===== config.mk =====
export PLATFORM = asap7
export DESIGN_NAME = alu_cond_writeback
export DESIGN_NICKNAME = d
export VERILOG_FILES = /design/src/rtl/alu_cond_writeback.sv
export SDC_FILE = /design/constraint.sdc
export NUM_CORES = 1
export LEC_CHECK = 0
export ABC_CLOCK_PERIOD_IN_PS = 392
export BUFFER_PORTS_ARGS = -buffer_cell BUFx2_ASAP7_75t_R
export CAP_MARGIN = 20
export CELL_PAD_IN_SITES_DETAIL_PLACEMENT = 0
export CELL_PAD_IN_SITES_GLOBAL_PLACEMENT = 1
export CORE_MARGIN = 2
export CORE_UTILIZATION = 46
export CORNER = TC
export CTS_BUF_LIST = BUFx4_ASAP7_75t_R
export CTS_CLUSTER_DIAMETER = 8
export DETAILED_ROUTE_END_ITERATION = 8
export GPL_TIMING_DRIVEN = 1
export PLACE_DENSITY = 0.87
export SLEW_MARGIN = 20
export SYNTH_ARGS = -nofsm -noshare
export SYNTH_HDL_FRONTEND = slang
export SYNTH_SLANG_ARGS = --single-unit

===== constraint.sdc =====
# times in ps, capacitances in fF
create_clock -name clk_i -period 392 [get_ports clk_i]
set_clock_uncertainty 5 [all_clocks]
set_input_delay 39.2 -clock clk_i [delete_from_list [all_inputs] [get_ports clk_i]]
set_output_delay 39.2 -clock clk_i [all_outputs]
set_load 2 [all_outputs]

===== src/rtl/alu_cond_writeback.sv =====
// rtl/alu_cond_writeback.sv - ALU execute/writeback stage with NZCV condition check and multi-cycle MUL hold
module alu_cond_writeback #(
  parameter int DATA_W  = 32,
  parameter int MUL_LAT = 3
) (
  input  logic              clk_i,
  input  logic              rst_n_i,
  input  logic              in_valid_i,
  output logic              in_ready_o,
  input  logic [3:0]        opcode_i,
  input  logic [3:0]        cond_i,
  input  logic              s_i,
  input  logic [3:0]        rd_i,
  input  logic [DATA_W-1:0] result_i,
  input  logic [3:0]        new_flag_i,
  output logic [3:0]        flag_o,
  output logic              wb_en_o,
  output logic [3:0]        wb_addr_o,
  output logic [DATA_W-1:0] wb_data_o,
  output logic              retire_o,
  output logic              cond_pass_o
);

  localparam logic [3:0] OP_MUL    = 4'b0010;
  localparam logic [3:0] OP_CMP    = 4'b1011;
  localparam int         CNT_W     = (MUL_LAT > 1) ? $clog2(MUL_LAT) : 1;
  localparam bit         MUL_MULTI = (MUL_LAT > 1);

  typedef enum logic [1:0] {IDLE, MUL_WAIT, COMMIT} state_t;

  state_t              state_q, state_d;
  logic [CNT_W-1:0]    cnt_q, cnt_d;
  logic [3:0]          op_q, op_d;
  logic                s_q, s_d;
  logic [3:0]          rd_q, rd_d;
  logic [DATA_W-1:0]   result_q, result_d;
  logic [3:0]          nflag_q, nflag_d;
  logic                pass_q, pass_d;
  logic [3:0]          flag_q, flag_d;
  logic                wb_en_q, wb_en_d;
  logic [3:0]          wb_addr_q, wb_addr_d;
  logic [DATA_W-1:0]   wb_data_q, wb_data_d;
  logic                retire_q, retire_d;
  logic                cond_pass_q, cond_pass_d;
  logic                accept;

  function automatic logic cond_eval(input logic [3:0] c, input logic [3:0] f);
    logic n, z, cf, v;
    {n, z, cf, v} = f;
    case (c)
      4'h0:    cond_eval = z;
      4'h1:    cond_eval = !z;
      4'h2:    cond_eval = cf;
      4'h3:    cond_eval = !cf;
      4'h4:    cond_eval = n;
      4'h5:    cond_eval = !n;
      4'h6:    cond_eval = v;
      4'h7:    cond_eval = !v;
      4'h8:    cond_eval = cf & !z;
      4'h9:    cond_eval = !cf | z;
      4'hA:    cond_eval = (n == v);
      4'hB:    cond_eval = (n != v);
      4'hC:    cond_eval = !z & (n == v);
      4'hD:    cond_eval = z | (n != v);
      4'hE:    cond_eval = 1'b1;
      default: cond_eval = 1'b0;
    endcase
  endfunction

  assign in_ready_o = (state_q != MUL_WAIT);
  assign accept     = in_valid_i & in_ready_o;

  always_comb begin
    flag_d      = flag_q;
    wb_en_d     = 1'b0;
    wb_addr_d   = wb_addr_q;
    wb_data_d   = wb_data_q;
    retire_d    = 1'b0;
    cond_pass_d = 1'b0;
    if (state_q == COMMIT) begin
      retire_d    = 1'b1;
      cond_pass_d = pass_q;
      if (pass_q && (op_q <= 4'b1010)) begin
        wb_en_d   = 1'b1;
        wb_addr_d = rd_q;
        wb_data_d = result_q;
      end
      if (pass_q && (op_q <= OP_CMP) && (s_q || op_q == OP_CMP))
        flag_d = nflag_q;
    end
  end

  // Condition is checked against flag_d so a back-to-back instruction sees the committing flags.
  always_comb begin
    state_d  = state_q;
    cnt_d    = cnt_q;
    op_d     = op_q;
    s_d      = s_q;
    rd_d     = rd_q;
    result_d = result_q;
    nflag_d  = nflag_q;
    pass_d   = pass_q;
    if (accept) begin
      op_d     = opcode_i;
      s_d      = s_i;
      rd_d     = rd_i;
      result_d = result_i;
      nflag_d  = new_flag_i;
      pass_d   = cond_eval(cond_i, flag_d);
    end
    case (state_q)
      MUL_WAIT: begin
        cnt_d = cnt_q - 1'b1;
        if (cnt_q == CNT_W'(1)) state_d = COMMIT;
      end
      default: begin
        if (!accept) begin
          state_d = IDLE;
        end else if (opcode_i == OP_MUL && MUL_MULTI) begin
          state_d = MUL_WAIT;
          cnt_d   = CNT_W'(MUL_LAT - 1);
        end else begin
          state_d = COMMIT;
        end
      end
    endcase
  end

  always_ff @(posedge clk_i or negedge rst_n_i) begin
    if (!rst_n_i) begin
      state_q     <= IDLE;
      cnt_q       <= '0;
      op_q        <= '0;
      s_q         <= 1'b0;
      rd_q        <= '0;
      result_q    <= '0;
      nflag_q     <= '0;
      pass_q      <= 1'b0;
      flag_q      <= '0;
      wb_en_q     <= 1'b0;
      wb_addr_q   <= '0;
      wb_data_q   <= '0;
      retire_q    <= 1'b0;
      cond_pass_q <= 1'b0;
    end else begin
      state_q     <= state_d;
      cnt_q       <= cnt_d;
      op_q        <= op_d;
      s_q         <= s_d;
      rd_q        <= rd_d;
      result_q    <= result_d;
      nflag_q     <= nflag_d;
      pass_q      <= pass_d;
      flag_q      <= flag_d;
      wb_en_q     <= wb_en_d;
      wb_addr_q   <= wb_addr_d;
      wb_data_q   <= wb_data_d;
      retire_q    <= retire_d;
      cond_pass_q <= cond_pass_d;
    end
  end

  assign flag_o      = flag_q;
  assign wb_en_o     = wb_en_q;
  assign wb_addr_o   = wb_addr_q;
  assign wb_data_o   = wb_data_q;
  assign retire_o    = retire_q;
  assign cond_pass_o = cond_pass_q;

endmodule


==> summary.txt, run 1 <==
Run status
  – Status: finished, violations left
  – Failing checks: negative hold slack

Setup path
  – Crit start category: flop
  – R2r worst-path depth: 5
  – Critical Path Start: op_q[3]
  – Critical path class: reg2reg
  – CP Max Fanout: 34
  – Crit Reg-Reg Endpoint: wb_data_o[19]
  – Reg2Reg Setup Slack: 68 ps
  – Arrival @ worst endpoint: 368 ps
  – Element type at the critical path end: flop
  – Critical Path RT: 435 ps
  – Worst R2R Start: op_q[3]
  – Crit path capture: wb_data_o[19]

Power
  – Worst VDD drop: 0.00395 V
  – Power per standard cell area: 11,100 nW/um2
  – Leak: 0.0512 uW

STA
  – Final hold slack: -0.401 ps
  – Final Hold Vio Count: 3
  – Slew @ Worst Pin: 165 ps
  – Post-layout min period: 324 ps
  – Fin crit share: 82.8%
  – Setup TNS: 0 ps
  – Final Slew Violations: 0
  – Rel. slew slack: 48.4%
  – Fmax: 3.08 GHz
  – Unrepaired setup endpoints after global routing: false
  – # setup viols final: 0

Placed design
  – IO buf count: 95
  – RePlAce Congestion: 0.532
  – DP HPWL: 922 um

Clock tree
  – CTS H-tree lvls: 3
  – Resize count post-CTS: 0
  – Clock latency on the worst-skew pair: 64 ps
  – TritonCTS clock tree: done
  – CTS root buf: BUFx4
  – Clock sink total: 93
  – CTS Buffer Depth: 2
  – CTS Buf Count: 9
  – Clock transition at path regs: 26 ps

Finish
  – # diodes: 0
  – Register area: 35.3 um2
  – Fin util: 61.8%
  – Final net count: 715
  – Synthesis-to-layout area growth: 29.8%
  – # fillers: 713
  – Multi-input logic area: 23.1 um2
  – Share of cells above drive strength 1: 36.8%

Synthesis
  – Syn Inst Count: 415
  – Post-synth cell types: 28
  – Cell taking the most area after synthesis: DFFASRHQNx1
  – Ys flop type: DFFASRHQNx1
  – Syn. warnings: 1
  – Largest cells by area after synthesis: DFFASRHQNx1 56%, OA21x2 7.5%, AO21x1 7.0%
  – Async SR Flop Fraction: 100%
  – Seq/Total Area, Yosys: 56.2%
  – Mapped cell area: 62.7 um2
  – Seq cells post-synth: 93
  – Commonest cells post-synth: 93 x DFFASRHQNx1, 57 x INVx1, 50 x AO21x1, 49 x NOR2x1
  – Most frequent cell after synthesis: DFFASRHQNx1
  – Average size of a mapped cell: 0.151 um2
  – Top cell type's share of synthesized area: 56.2%

Route
  – ANT nets after route: 0
  – Routed length on M2: 481 um
  – Vias per cell: 5.83
  – Wire length on M4: 123 um
  – DR pass1 iterations: 4
  – Initial DRC count: 119
  – WL per Instance: 1.67 um
  – Drt total wl: 1260 um
  – M3 routed WL: 576 um
  – Via Count: 4,386
  – Residual DRC: 0

Global routing
  – All-layer global routing usage: 6.19%
  – Largest net degree at the start of global routing: 50
  – Global route overflow: 0
  – First-pass GRT wire length: 1990 um
  – Vias in the first global route: 4,048

Floorplanning
  – IO Count: 96
  – Core area: 132 um2
  – Starting Density: 47.6%
  – DIE WIDTH: 15.7 um
  – Die Height: 15.7 um
  – Row count: 42
  – Die area: 246 um2

Hold path
  – Min-Delay Path Class: in2async

Flow run
  – Max_cap viols: 0
-- power by group --
group          internal, uW  switching, uW  total, uW  leakage (uW)
sequential              360           37.1        397        0.0166
combinational           178            181        359        0.0329
clock                  55.0           91.5        147       0.00167
total                   593            309        903        0.0512
-- sequential cells by signal, indices dropped and copies added, names as in the netlist, 2 cells and up --
name,cells
cnt_q,2
op_q,4
state_q,2
wb_addr_o,4
result_q,32
rd_q,4
flag_o,4
wb_data_o,32
nflag_q,4
-- worst min-delay path by stage --
stage,startpoint,endpoint,slack [ps],cells after the start
5_1_grt,rd_i[1],rd_q[1],0.1,3
3_5_place_dp,result_i[10],result_q[10],59,2
6_report,rst_n_i,result_q[10],-0.4,2
2_1_floorplan,rst_n_i,cnt_q[0],13,0
4_1_cts,result_i[31],result_q[31],0.03,3
3_3_place_gp,result_i[10],result_q[10],59,2
-- timing repair --
| action | in CTS | in global routing |
|---|---|---|
| hold buffers | 47 | 18 |
| setup buffers | 0 | 0 |
| hold endpoints to repair | 93 | 18 |
-- critical path: stages, from the launching register on --
cell	delay, ps
DFFASRHQNx1	79
OR2x2	31
AND4x1	56
AND2x2	51
BUFx6f	43
OA21x2	32
-- layer usage --
| layer | part of all wire (%) | global-route usage (%) | vias to the layer above |
|---|---|---|---|
| M7 | 0 | 0 | - |
| M6 | 0 | 0 | 0 |
| M5 | 6.0 | 2.66 | 4 |
| M4 | 9.8 | 2.17 | 65 |
| M3 | 46 | 11.7 | 240 |
| M2 | 38 | 13.9 | 2350 |
| M1 | - | - | 1727 |
-- area by class of cell --
type,instances,share of cell area (%)
clock buffer,11,1.38
clock inverter,5,0.430
inverter,58,3.19
multi-input combinational,243,28.4
sequential,93,43.3
tap,84,3.01
tie,93,5.00
timing repair buffer,165,15.3
-- stage by stage --
step / setup WS (ps) / hold slack (ps) / power (uW) / cells / area [um2]
floorplan: 109 / 13.0 / 650 / 507 / 66.7
global placement: 78.0 / 58.9 / 753 / 671 / 75.2
detailed placement: 74.1 / 59.0 / 757 / 671 / 75.2
CTS: 68.7 / 0.0325 / 909 / 734 / 80.1
global route: 55.0 / 0.114 / 941 / 752 / 81.4
finish: 67.5 / -0.401 / 903 / 752 / 81.4
-- cell families (layout without fill, tap and decap cells) --
logic type,after synthesis,count (layout),synth area share (%)
other,1,93,0.0698
AND/OR/NAND/NOR,132,132,18.6
buffers and inverters,78,239,6.86
flip-flops,93,93,56.2
XOR/XNOR,2,2,0.512
AO/OA/AOI/OAI,109,109,17.7
-- layout by cell type (no fill, tap or decap), drive strengths merged, types with 11 or more instances in the layout --
cell type,netlist,routed
BUF,20,176
DFFASRHQN,93,93
TIEHI,1,93
INV,58,63
AO21,50,50
NOR2,49,49
NAND2,46,46
OA21,46,46
AND3,11,11
OR3,11,11
(Power assumes the default switching activity.)
==> run 2: changes to the inputs <==
--- a/config.mk
+++ b/config.mk
@@ -5,7 +5,7 @@
 export SDC_FILE = /design/constraint.sdc
 export NUM_CORES = 1
 export LEC_CHECK = 0
-export ABC_CLOCK_PERIOD_IN_PS = 392
+export ABC_CLOCK_PERIOD_IN_PS = 323
 export BUFFER_PORTS_ARGS = -buffer_cell BUFx2_ASAP7_75t_R
 export CAP_MARGIN = 20
 export CELL_PAD_IN_SITES_DETAIL_PLACEMENT = 0
==> constraint.sdc (replaced) <==
# times in ps, capacitances in fF
create_clock -name clk_i -period 323 [get_ports clk_i]
set_clock_uncertainty 5 [all_clocks]
set_input_delay 32.3 -clock clk_i [delete_from_list [all_inputs] [get_ports clk_i]]
set_output_delay 32.3 -clock clk_i [all_outputs]
set_load 2 [all_outputs]
==> run 2 against run 1 <==
  * The run now ends clean
  * Sequential cell count did not move
  * Utilization rose by 1.8 points
  * Clock power is 20% higher
  * Largest power group unchanged
==> summary.txt, run 2 (synthesis gave the netlist of run 1 again) <==
Power
  – Power per standard cell area: 13,200 nW/um2
  – Sequential cell fraction of total power: 43.7%
  – Leak: 0.0532 uW
  – Switching Fraction: 34.9%
  – Pint: 718 uW
  – Final Power: 1100 uW
  – Sw Pwr: 384 uW
  – Clock network fraction of design power: 15.9%
  – Combinational Power Share: 40.4%
  – Worst VDD drop: 0.00474 V

Setup path
  – Crit start category: flop
  – Arrival @ worst endpoint: 358 ps
  – Reg2Reg Setup Slack: 9 ps
  – Crit Reg-Reg Endpoint: wb_data_o[21]
  – Critical path class: reg2reg
  – Critical Path RT: 367 ps
  – Worst R2R Start: op_q[3]
  – R2r worst-path depth: 5
  – Element type at the critical path end: flop
  – CP Max Fanout: 24

Placed design
  – Area post-placement: 75.3 um2
  – RePlAce Congestion: 0.528
  – IO buf count: 95
  – Post-place setup slack: 15.5 ps
  – DP HPWL: 955 um

STA
  – Fin crit share: 97.2%
  – Final setup margin: 9.13 ps
  – Setup TNS: 0 ps
  – Unrepaired setup endpoints after global routing: false
  – Final Slew Violations: 0
  – Slew @ Worst Pin: 197 ps
  – Rel. slew slack: 38.4%
  – Final Hold Vio Count: 0
  – Fmax: 3.19 GHz
  – # setup viols final: 0
  – Post-layout min period: 314 ps

Route
  – DR pass1 iterations: 2
  – Vias per cell: 5.90
  – Residual DRC: 0
  – ANT nets after route: 0
  – Drt total wl: 1300 um
  – Initial DRC count: 108
  – WL per Instance: 1.67 um
  – Via Count: 4,610

Hold path
  – Min-Delay Path Class: in2async

Global routing
  – All-layer global routing usage: 6.60%
  – Vias in the first global route: 4,279
  – Largest net degree at the start of global routing: 59
  – First-pass GRT wire length: 2120 um
  – Global route overflow: 0

Floorplanning
  – Die Height: 15.7 um
  – Core area: 132 um2
  – DIE WIDTH: 15.7 um
  – IO Count: 96
  – Die area: 246 um2
  – Row count: 42
  – Starting Density: 47.6%

Finish
  – Commonest non-fill, non-tap cell in the layout: BUFx2
  – Design area: 83.7 um2
  – Synthesis-to-layout area growth: 33.5%
  – Final net count: 744
  – Fin util: 63.6%
  – # diodes: 0
  – Commonest cells after routing, fill and taps aside: 186 x BUFx2, 93 x DFFASRHQNx1, 93 x TIEHIx1, 57 x INVx1, 50 x AO21x1
  – Share of cells above drive strength 1: 39.5%

Clock tree
  – CTS Buffer Depth: 2
  – Clock sink total: 93
  – CTS Buf Count: 9
  – CTS H-tree lvls: 3
  – CTS root buf: BUFx4
  – Clock latency on the worst-skew pair: 66 ps
  – Clock transition at path regs: 28 ps
  – TritonCTS clock tree: done

Run status
  – Status: complete, no violations

Flow run
  – Max_cap viols: 0
-- run 2: cell types whose count changed in the layout (fill, tap and decap cells not counted) --
cell	delta
BUFx2	+27
BUFx3	+2
BUFx4	-2
CKINVDCx5p33	+1
INVx2	+1
-- run 2: worst max path at each step --
stage	from	endpoint	slack, ps
finish	op_q[3]	wb_data_o[21]	9
global route	op_q[3]	wb_data_o[19]	0.3
detailed placement	op_q[3]	wb_data_o[21]	16
global placement	op_q[3]	wb_data_o[18]	24
CTS	op_q[3]	wb_data_o[21]	11
floorplan	op_q[3]	pass_q	40
-- run 2: power by group through the flow --
stage               registers, uW  clock network (uW)  logic [uW]
floorplan                     486                   0         303
global placement              491                   0         426
detailed placement            492                   0         430
CTS                           482                 180         450
global route                  487                 191         472
finish                        482                 176         445
-- run 2: what timing repair did --
action,in CTS,in global routing
gates resized for setup,0,0
hold buffers,91,1
setup buffers,0,0
hold endpoints to repair,87,2
-- run 2: critical path: stages (launching register included) --
cell and delay (ps):
DFFASRHQNx1 79, OR2x2 31, AND4x1 56, AND2x2 51
BUFx6f 40, OA21x2 29
-- run 2: layer usage --
metal	vias to the layer above	track usage (%)	wire (um)	share of wire [%]
M1	1785	-	-	-
M2	2502	14.7	479	37
M3	266	12.8	619	48
M4	57	2.37	140	11
M5	0	2.49	62	4.8
M6	0	0	0	0
M7	-	0	0	0
-- run 2: layout make-up --
type	count	area, um2
clock buffers	9	0.919
clock inverters	7	0.729
fillers	702	48.0
inverters	58	2.60
multi-input cells	243	23.1
flip-flops and latches	93	35.3
well taps	84	2.45
tie cells	93	4.07
repair buffers	194	14.6
-- run 2: through the flow --
| stage | cells | hold slack, ps |
|---|---|---|
| after floorplan | 507 | 6.14 |
| after global placement | 673 | 51.3 |
| after detailed placement | 673 | 51.1 |
| after CTS | 780 | 0.437 |
| after global routing | 781 | 5.30 |
| final | 781 | 8.90 |
==> run 3: changes to the inputs <==
--- a/config.mk
+++ b/config.mk
@@ -13,8 +13,7 @@
 export CORE_MARGIN = 2
 export CORE_UTILIZATION = 46
 export CORNER = TC
-export CTS_BUF_LIST = BUFx4_ASAP7_75t_R
-export CTS_CLUSTER_DIAMETER = 8
+export CTS_BUF_LIST = BUFx2_ASAP7_75t_R BUFx4_ASAP7_75t_R BUFx8_ASAP7_75t_R
 export DETAILED_ROUTE_END_ITERATION = 8
 export GPL_TIMING_DRIVEN = 1
 export PLACE_DENSITY = 0.87
==> run 3 against run 2 <==
  * Worst hold slack gained 1.0 ps
  * Power is 2.5% higher
  * Die area did not move
  * Final area increased by 0.42%
  * Clock-buffer cell count rose by 3
  * Via count hardly changed
  * Utilization up 0.27 points
  * Routed wire length up 0.46%
  * Fmax down 0.52%
  * Final cell count stayed put
  * Sequential power about the same
  * Sequential share of layout area down 0.18 points
  * Critical path type unchanged
  * Critical endpoint unchanged
==> summary.txt, run 3 (synthesis gave the netlist of run 1 again) <==
Clock tree
  – Clock transition at path regs: 28 ps
  – Hold Buf Count CTS: 91
  – Clock sink total: 93
  – CTS Buf Count: 9
  – Clock latency on the worst-skew pair: 66 ps
  – TritonCTS clock tree: done
  – CTS H-tree lvls: 3
  – CTS root buf: BUFx4
  – CTS Buffer Depth: 2
  – Setup Buffers After CTS: 0
  – Resize count post-CTS: 0

Placed design
  – RePlAce Congestion: 0.528
  – Post-place setup slack: 15.5 ps
  – DP HPWL: 955 um
  – IO buf count: 95

Global routing
  – All-layer global routing usage: 6.62%
  – Vias in the first global route: 4,279
  – First-pass GRT wire length: 2120 um
  – Largest net degree at the start of global routing: 59
  – Global route overflow: 0

Flow run
  – Max_cap viols: 0

Setup path
  – CP Max Fanout: 24
  – Arrival @ worst endpoint: 360 ps
  – Element type at the critical path end: flop
  – Reg2Reg Setup Slack: 7 ps
  – Critical path class: reg2reg
  – Crit start category: flop
  – Critical Path RT: 367 ps

Route
  – Wire length on M4: 145 um
  – WL per Instance: 1.67 um
  – Vias per cell: 5.90
  – M3 routed WL: 620 um
  – Drt total wl: 1310 um
  – Routed length on M2: 476 um
  – ANT nets after route: 0
  – Initial DRC count: 129
  – Via Count: 4,606
  – Residual DRC: 0
  – DR pass1 iterations: 3

Floorplanning
  – Die area: 246 um2
  – IO Count: 96
  – Starting Density: 47.6%
  – Core area: 132 um2
  – DIE WIDTH: 15.7 um
  – Die Height: 15.7 um
  – Row count: 42

Power
  – Power per standard cell area: 13,400 nW/um2
  – Leak: 0.0538 uW
  – Final Power: 1130 uW
  – Worst VDD drop: 0.00508 V

Finish
  – Synthesis-to-layout area growth: 34.1%
  – Final net count: 744
  – Share of cells above drive strength 1: 39.5%
  – Commonest cells after routing, fill and taps aside: 186 x BUFx2, 93 x DFFASRHQNx1, 93 x TIEHIx1, 57 x INVx1, 50 x AO21x1
  – Register area: 35.3 um2
  – # diodes: 0
  – # fillers: 698
  – Multi-input logic area: 23.1 um2
  – Commonest non-fill, non-tap cell in the layout: BUFx2

STA
  – Unrepaired setup endpoints after global routing: false
  – Final setup margin: 7.48 ps
  – Final hold slack: 9.94 ps
  – Final Slew Violations: 0
  – Setup TNS: 0 ps
  – Fin crit share: 97.7%
  – Slew @ Worst Pin: 193 ps
  – Rel. slew slack: 39.8%
  – Fmax: 3.17 GHz
  – # setup viols final: 0
  – Final Hold Vio Count: 0
  – Post-layout min period: 316 ps

Hold path
  – Min-Delay Path Class: in2reg

Run status
  – Status: complete, no violations
[run 3: changes by cell type in the layout (fill, tap and decap cells not counted), sizes merged]
cell	change
INV	-3
BUF	+3
[run 3: critical path, stage by stage, from the launching register on]
cell,delay (ps)
DFFASRHQNx1,79
OR2x2,31
AND4x1,57
AND2x2,51
BUFx6f,39
OA21x2,29
[run 3: per-layer routing]
layer	vias up	part of all wire, %	track usage, %
M4	57	11	2.37
M2	2493	36	14.7
M3	271	47	12.8
M1	1785	-	-
M7	-	0	0
M6	0	0	0
M5	0	4.9	2.59
[run 3: final timing paths]
path / endpoint / from / cells past startpoint
setup reg to reg: wb_data_o[21] / op_q[3] / 5
hold / removal: op_q[1] / opcode_i[1] / 4
setup / recovery: wb_data_o[21] / op_q[3] / 5
hold reg to reg: wb_data_o[29] / result_q[29] / 2
max in group asynchronous: wb_data_o[28] / rst_n_i / 4
min in group asynchronous: wb_data_o[6] / rst_n_i / 4
[run 3: cell type report]
type	count	share of cell area (%)
clock inverters	4	0.659
well taps	84	2.91
tie cells	93	4.84
multi-input cells	243	27.5
inverters	58	3.09
clock buffers	12	1.72
flip-flops and latches	93	41.9
repair buffers	194	17.4
[run 3: where the power goes]
group,switching (uW),internal [uW]
registers,44.9,437
logic,223,222
clock network,116,87.6
total,383,746
[run 3: stage by stage]
| stage | utilization, % | area [um2] | cells |
|---|---|---|---|
| after floorplan | - | 66.7 | 507 |
| after global placement | 57.2 | 75.3 | 673 |
| after detailed placement | 57.2 | 75.3 | 673 |
| after CTS | 63.8 | 84.0 | 780 |
| after global routing | 63.8 | 84.1 | 781 |
| final | 63.8 | 84.1 | 781 |
